<file path="src/rtl/bit_word_aligner.sv">
// Serial-to-parallel word aligner: hunts for the 10-bit boundary of a (3,2)/(2,3)-balanced code,
// confirms it over several words, then emits aligned words with a one-cycle valid strobe.
module bit_word_aligner #(
  parameter int lock_words_p  = 4,
  parameter int unlock_errs_p = 3
) (
  input  logic       clk_i,
  input  logic       reset_n_i,
  input  logic       v_i,
  input  logic       bit_i,
  output logic [9:0] data_o,
  output logic       v_o,
  output logic       err_o,
  output logic       locked_o
);

  localparam int GoodW = $clog2(lock_words_p + 1);
  localparam int ErrW  = $clog2(unlock_errs_p + 1);

  typedef enum logic [1:0] {
    HUNT,
    CHECK,
    LOCKED
  } state_e;

  state_e           state_q, state_d;
  logic [9:0]       shift_q, shift_d;
  logic [3:0]       fill_q, fill_d;
  logic [3:0]       bit_cnt_q, bit_cnt_d;
  logic [GoodW-1:0] good_q, good_d;
  logic [ErrW-1:0]  err_cnt_q, err_cnt_d;
  logic [9:0]       data_q, data_d;
  logic             v_q, v_d;
  logic             err_q, err_d;

  logic [9:0] shift_n;
  logic [2:0] pop_hi, pop_lo;
  logic       legal, fill_done, boundary;

  function automatic logic [2:0] pop5(input logic [4:0] v);
    pop5 = 3'(v[0]) + 3'(v[1]) + 3'(v[2]) + 3'(v[3]) + 3'(v[4]);
  endfunction

  // The window always includes the bit arriving this beat.
  assign shift_n   = {shift_q[8:0], bit_i};
  assign pop_hi    = pop5(shift_n[9:5]);
  assign pop_lo    = pop5(shift_n[4:0]);
  assign legal     = ((pop_hi == 3'd3) && (pop_lo == 3'd2)) ||
                     ((pop_hi == 3'd2) && (pop_lo == 3'd3));
  assign fill_done = (fill_q >= 4'd9);
  assign boundary  = (bit_cnt_q == 4'd9);

  always_comb begin
    // NOTE: every next-state signal gets a default first so no path can infer a latch.
    state_d   = state_q;
    shift_d   = shift_q;
    fill_d    = fill_q;
    bit_cnt_d = bit_cnt_q;
    good_d    = good_q;
    err_cnt_d = err_cnt_q;
    data_d    = data_q;
    err_d     = err_q;
    v_d       = 1'b0;

    if (v_i) begin
      shift_d = shift_n;
      if (fill_q != 4'd10) fill_d = fill_q + 4'd1;

      unique case (state_q)
        HUNT: begin
          if (fill_done && legal) begin
            state_d   = CHECK;
            bit_cnt_d = 4'd0;
            good_d    = GoodW'(1);
          end
        end

        CHECK: begin
          if (boundary) begin
            bit_cnt_d = 4'd0;
            if (!legal) begin
              state_d = HUNT;
              good_d  = '0;
            end else if (good_q == GoodW'(lock_words_p - 1)) begin
              state_d   = LOCKED;
              good_d    = '0;
              err_cnt_d = '0;
            end else begin
              good_d = good_q + GoodW'(1);
            end
          end else begin
            bit_cnt_d = bit_cnt_q + 4'd1;
          end
        end

        LOCKED: begin
          if (boundary) begin
            bit_cnt_d = 4'd0;
            data_d    = shift_n;
            v_d       = 1'b1;
            err_d     = !legal;
            if (legal) begin
              err_cnt_d = '0;
            end else if (err_cnt_q == ErrW'(unlock_errs_p - 1)) begin
              // The word that trips the unlock is still emitted, flagged as an error.
              state_d   = HUNT;
              err_cnt_d = '0;
            end else begin
              err_cnt_d = err_cnt_q + ErrW'(1);
            end
          end else begin
            bit_cnt_d = bit_cnt_q + 4'd1;
          end
        end

        default: state_d = HUNT;
      endcase
    end
  end

  // NOTE: sequential state uses non-blocking assignments so all registers update together.
  always_ff @(posedge clk_i or negedge reset_n_i) begin
    if (!reset_n_i) begin
      state_q   <= HUNT;
      shift_q   <= '0;
      fill_q    <= '0;
      bit_cnt_q <= '0;
      good_q    <= '0;
      err_cnt_q <= '0;
      data_q    <= '0;
      v_q       <= 1'b0;
      err_q     <= 1'b0;
    end else begin
      state_q   <= state_d;
      shift_q   <= shift_d;
      fill_q    <= fill_d;
      bit_cnt_q <= bit_cnt_d;
      good_q    <= good_d;
      err_cnt_q <= err_cnt_d;
      data_q    <= data_d;
      v_q       <= v_d;
      err_q     <= err_d;
    end
  end

  assign data_o   = data_q;
  assign v_o      = v_q;
  assign err_o    = err_q;
  assign locked_o = (state_q == LOCKED);

endmodule

</file>
<file path="config.mk">
export PLATFORM = ihp-sg13g2
export DESIGN_NAME = bit_word_aligner
export DESIGN_NICKNAME = d
export VERILOG_FILES = /design/src/rtl/bit_word_aligner.sv
export SDC_FILE = /design/constraint.sdc
export NUM_CORES = 1
export LEC_CHECK = 0
export ABC_AREA = 1
export BUFFER_PORTS_ARGS = -buffer_cell sg13g2_buf_2
export CAP_MARGIN = 20
export CORE_MARGIN = 20
export CORE_UTILIZATION = 53
export CTS_CLUSTER_DIAMETER = 40
export DETAILED_ROUTE_END_ITERATION = 12
export PLACE_DENSITY = 0.77
export SYNTH_ARGS = -nofsm -noshare
export SYNTH_HDL_FRONTEND = slang
export SYNTH_SLANG_ARGS = --single-unit
</file>
<file path="constraint.sdc">
create_clock -name clk_i -period 1.2 [get_ports clk_i]
set_clock_uncertainty 0.05 [all_clocks]
set_input_delay 0.12 -clock clk_i [delete_from_list [all_inputs] [get_ports clk_i]]
set_output_delay 0.12 -clock clk_i [all_outputs]
set_load 0.01 [all_outputs]
</file>
[After elaboration in Yosys (flattened, before gate mapping)]
Cells that the tools add are included.
Word-level totals
  word-level logic and storage cells: 82
  input bits: 4
  output and inout bits: 13
  register bits: 36
Cells by class
  equality and inequality tests: 18
  order comparisons: 1
  add/sub/neg operators: 12
  reduce and logical (&&, ||, !) cells: 16
  muxes and demuxes: 26
Operators with widths (count)
  two-way mux 2 bit: 13
  equality test 3 x 2 -> 1 bit (second input constant): 5
  adder 3 x 1 -> 3 bit: 4
  two-way mux 3 bit: 4
  != test 2 bit (second input constant): 5
  adder 4 x 1 -> 4 bit (second input constant): 2
  two-way mux 4 bit: 2
  case mux 4 bit (2 select lines): 1
  AND reduction 7 bit: 1
  adder 2 x 1 -> 3 bit: 2
  case mux 2 bit (3 select lines): 1
  case mux 3 bit (2 select lines): 1
  AND reduction 3 bit: 2
  AND reduction 6 bit: 1
  nonzero test 2 bit: 3
  adder 1 x 1 -> 2 bit: 2
  equality test 2 bit (second input constant): 2
  equality test 4 bit (second input constant): 1
  greater-or-equal comparator 4 bit (second input constant): 1
  != test 2 x 1 -> 1 bit (second input constant): 2
  != test 4 bit (second input constant): 1
  case mux 2 bit (2 select lines): 1
  AND reduction 4 bit: 1
  adder 3 x 1 -> 3 bit (second input constant): 1
  10 further kinds: 14

[Longest topological paths before layout]
  depth in word-level cells: 10
  depth in mapped cells: 16
  depth with buffers taken out: 16

[Worst setup path after synthesis]
OpenSTA, ideal clock, no wires.
  kind: reg-to-reg
  from: register shift_q[0]
  to: register bit_cnt_q[2]
  setup slack: -0.100 ns
  arrival time: 1.122 ns
  buffers on the path: 0
  cell stages (with the launch flop): 12
  data required time: 1.022 ns
  cells stage by stage: dfrbpq_1 > nand2_2 > nand3_1 > nand3_1 > inv_1 > a21oi_1 > xnor2_1 > nor2_2 > nand3_1 > nand2_2 > nand2_2 > o21ai_1
On the way
  word-level cells in the longest chain between the ends: 10
Ends and longest elaborated chain
  start, declared: line 27  | logic [9:0] shift_q, shift_d;
  start signal, assigned: line 135  | shift_q <= shift_d;
  adder 1 x 1 -> 2 bit (*): line 41  | pop5 = 3'(v[0]) + 3'(v[1]) + 3'(v[2]) + 3'(v[3]) + 3'(v[4]);
  adder 2 x 1 -> 3 bit (*): line 41
  adder 3 x 1 -> 3 bit (*) (2 in a row): line 41
  equality test 3 x 2 -> 1 bit, on equally long branches: line 48, 49
  logical AND 1 bit, on equally long branches: line 48, 49
  logical OR 1 bit (*): line 48  | assign legal = ((pop_hi == 3'd3) && (pop_lo == 3'd2)) ||
  logical AND 1 bit (*): line 71  | if (fill_done && legal) begin
  != test 2 bit (no line) (*)
  AND reduction 3 bit (no line) (*)
  end signal, assigned: line 137  | bit_cnt_q <= bit_cnt_d;
  end, declared: line 29  | logic [3:0] bit_cnt_q, bit_cnt_d;
Mark *: on every way between the ends. The rest lies on a longest branch, timed or not.
A chain may end at the register's enable or synchronous reset.

[Worst setup path after layout]
  from: register shift_q[4]
  to: register bit_cnt_q[3]
The elaborated chain is that of the path after synthesis.

==> results.txt <==
status: finished with violations
violated checks: setup timing
Die H: 120 um
area delta synth->final: 20.9%
Final Cycle Share: 120%
Tmin final: 1.44 ns
Metal4 WL: 67 um
drt total wl: 5380 um
TritonCTS clock tree: built
RSZ-0062 raised after global routing: true
max-fanout violation count: 0
worst hold path depth: 2
startpoint types: flip-flop
Max FO, Critical Path: 7
CTS Sinks: 36
via-per-instance ratio: 5.26
Final HPWL DP: 4070 um
Die Wd: 120 um
yosys warns: 1
DRC Markers: 0
area occupied by multi-input gates: 1420 um^2
Leakage: 140 nW
Finished Layout Cells: 305
cell area after synthesis: 3380 um^2
hold slack: 0.0702 ns
WL Metal3: 2290 um
Max IR drop VDD: 9.78 mV
net switching power: 0.816 mW
num rows: 20
Tot Pwr: 3.34 mW
Clk pwr share: 17.6%
Synth cell types: 23
DRT Pass-1 Iters: 4
worst path arrival time: 1.48 ns
Mean Syn Cell Area: 15.0 um^2
tap cells: 0
slew at the pin closest to its max-slew limit: 0.216 ns
Final setup viols: 12
worst skew pair latency: 0.23 ns
die area: 14400 um^2
register area: 1770 um^2
core area: 6020 um^2
Slew Limit Headroom: 91.4%
syn nets: 230
Synth Register Bits: 36
Final GP Congestion: 0.481
fraction of layout cells with a size suffix above 1: 19.7%
Hold Violations, Final: 0
GRT Resource Usage Total: 5.71%
drt first-iter violations: 49
maxcap violations: 0
register area share after synthesis: 52.2%
Power Density: 818 nW/um^2
I/O pin cnt: 17
I/O Buffers: 16
post-placement cell count: 281
clk buf depth: 2
WL Metal2: 3020 um
largest net degree at the start of global routing: 9
Switching Share: 24.4%
nets: 305
vias in the first global route: 1565
CP Class: flip-flop to flip-flop
worst reg-to-reg setup slack: -0.24 ns
Clock transition at path regs: 0.04 ns
first-pass GRT wire length: 8880 um
Worst EP required: 1.25 ns
most frequent cells in the layout: buf_1, nand2_1, dfrbpq_1, inv_1, nor2_1
per-cell routed wire length: 17.6 um
Num CTS Buffers: 9
most common cell after layout, fill and taps aside: buf_1
grt total ovfl: 0
Tightest Hold Check Type: input pin to flip-flop
Comb power frac: 21.5%
Fillers: 316
PnR worst setup slack: -0.236 ns
f_max: 0.697 GHz
routed via count: 1604
final slew viol count: 0
Post-Synthesis Cells: 226
Worst R2R Path Depth: 12
CP Capture Type: flip-flop
post-route setup TNS: -2.48 ns
Initial Util: 56.1%
CTS root buffer: buf_4
# H-tree levels: 3
register share of total power: 60.8%
Diodes inserted: 0
dpl ws: -0.222 ns
Routed Antenna Nets: 0
Int Pwr: 2.53 mW
initial antenna violation count: 0
-- state kept, by name, summed over array words and instances, names as in the netlist --
signal / cells
v_o: 1
err_cnt_q: 2
state_q: 2
data_o: 10
err_o: 1
bit_cnt_q: 4
fill_q: 4
good_q: 3
shift_q: 9
-- logic make-up after synthesis --
logic type,count (synthesis),synth area share [%]
AO/OA/AOI/OAI,36,9.88
XOR/XNOR,9,3.86
buffers and inverters,35,6.44
flip-flops,36,52.2
AND/OR/NAND/NOR,110,27.6
-- metrics by stage --
step / utilization [%] / cell area (um^2)
after floorplan: - / 3390
after global placement: 63.4 / 3820
after detailed placement: 63.4 / 3820
after CTS: 67.2 / 4050
after global routing: 67.8 / 4090
final: 67.8 / 4090
-- power groups by stage --
stage          clock network, mW  logic, mW  registers (mW)
6_report                   0.590      0.719            2.03
5_1_grt                    0.659      0.808            2.05
4_1_cts                    0.605      0.710            2.03
3_5_place_dp                   0      0.685            2.05
3_3_place_gp                   0      0.664            2.04
2_1_floorplan                  0      0.458            2.04
-- worst max-delay path: stages, from the launching register on --
cell	delay, ns
dfrbpq_2	0.21
inv_4	0.03
nand2_2	0.04
nand3_1	0.13
nand2_1	0.09
nand2_2	0.07
a21oi_2	0.07
xor2_1	0.09
nor2_2	0.10
nand3_1	0.12
nand2_2	0.08
nand2_2	0.11
o21ai_1	0.11
-- layer usage --
layer / share of wire, % / GRT usage, %
Metal5: 0 / 0
Metal3: 43 / 8.42
Metal2: 56 / 15.3
Metal4: 1.2 / 0
-- final timing paths --
check	from	endpoint
max in group asynchronous	reset_n_i	fill_q[3]$_DFFE_PN0P_
worst min-delay path	v_i	shift_q[1]$_DFFE_PN0P_
worst max register to register	shift_q[4]$_DFFE_PN0P_	bit_cnt_q[3]$_DFFE_PN0P_
worst min register to register	good_q[2]$_DFFE_PN0P_	good_q[2]$_DFFE_PN0P_
min in group asynchronous	reset_n_i	bit_cnt_q[1]$_DFFE_PN0P_
worst max-delay path	shift_q[4]$_DFFE_PN0P_	bit_cnt_q[3]$_DFFE_PN0P_
-- what timing repair did --
item | in CTS | in global routing
setup buffers | 5 | 4
hold buffers | 0 | 0
pin swaps | 9 | 5
endpoints found under the setup margin | 19 | 23
hold endpoints to repair | 0 | 0
gates resized for setup | 6 | 2
-- area by class of cell --
cell class              count  share of cell area, %
flip-flops and latches     36                   43.3
multi-input cells         155                   34.7
repair buffers             68                   13.2
inverters                  31                   4.66
clock buffers              11                   3.55
clock inverters             4                  0.533
-- synth_stat cells --
cell / n / area share, %
nand4_1: 3 / 0.97
inv_2: 2 / 0.43
xnor2_1: 6 / 2.6
nand2_1: 42 / 9.0
nand3_1: 18 / 4.8
o21ai_1: 18 / 4.8
dfrbpq_1: 36 / 52
xor2_1: 3 / 1.3
inv_4: 3 / 0.97
a21oi_2: 1 / 0.43
a21oi_1: 16 / 4.3
nor2_1: 20 / 4.3
and2_1: 1 / 0.27
nor3_1: 3 / 0.81
inv_1: 26 / 4.2
a22oi_1: 1 / 0.32
buf_1: 4 / 0.86
nor2b_1: 3 / 0.81
nand2_2: 13 / 4.2
nor2_2: 2 / 0.64
nor4_2: 1 / 0.64
nand2b_1: 3 / 0.81
nand3b_1: 1 / 0.38
Power figures use the tool's default switching activity.
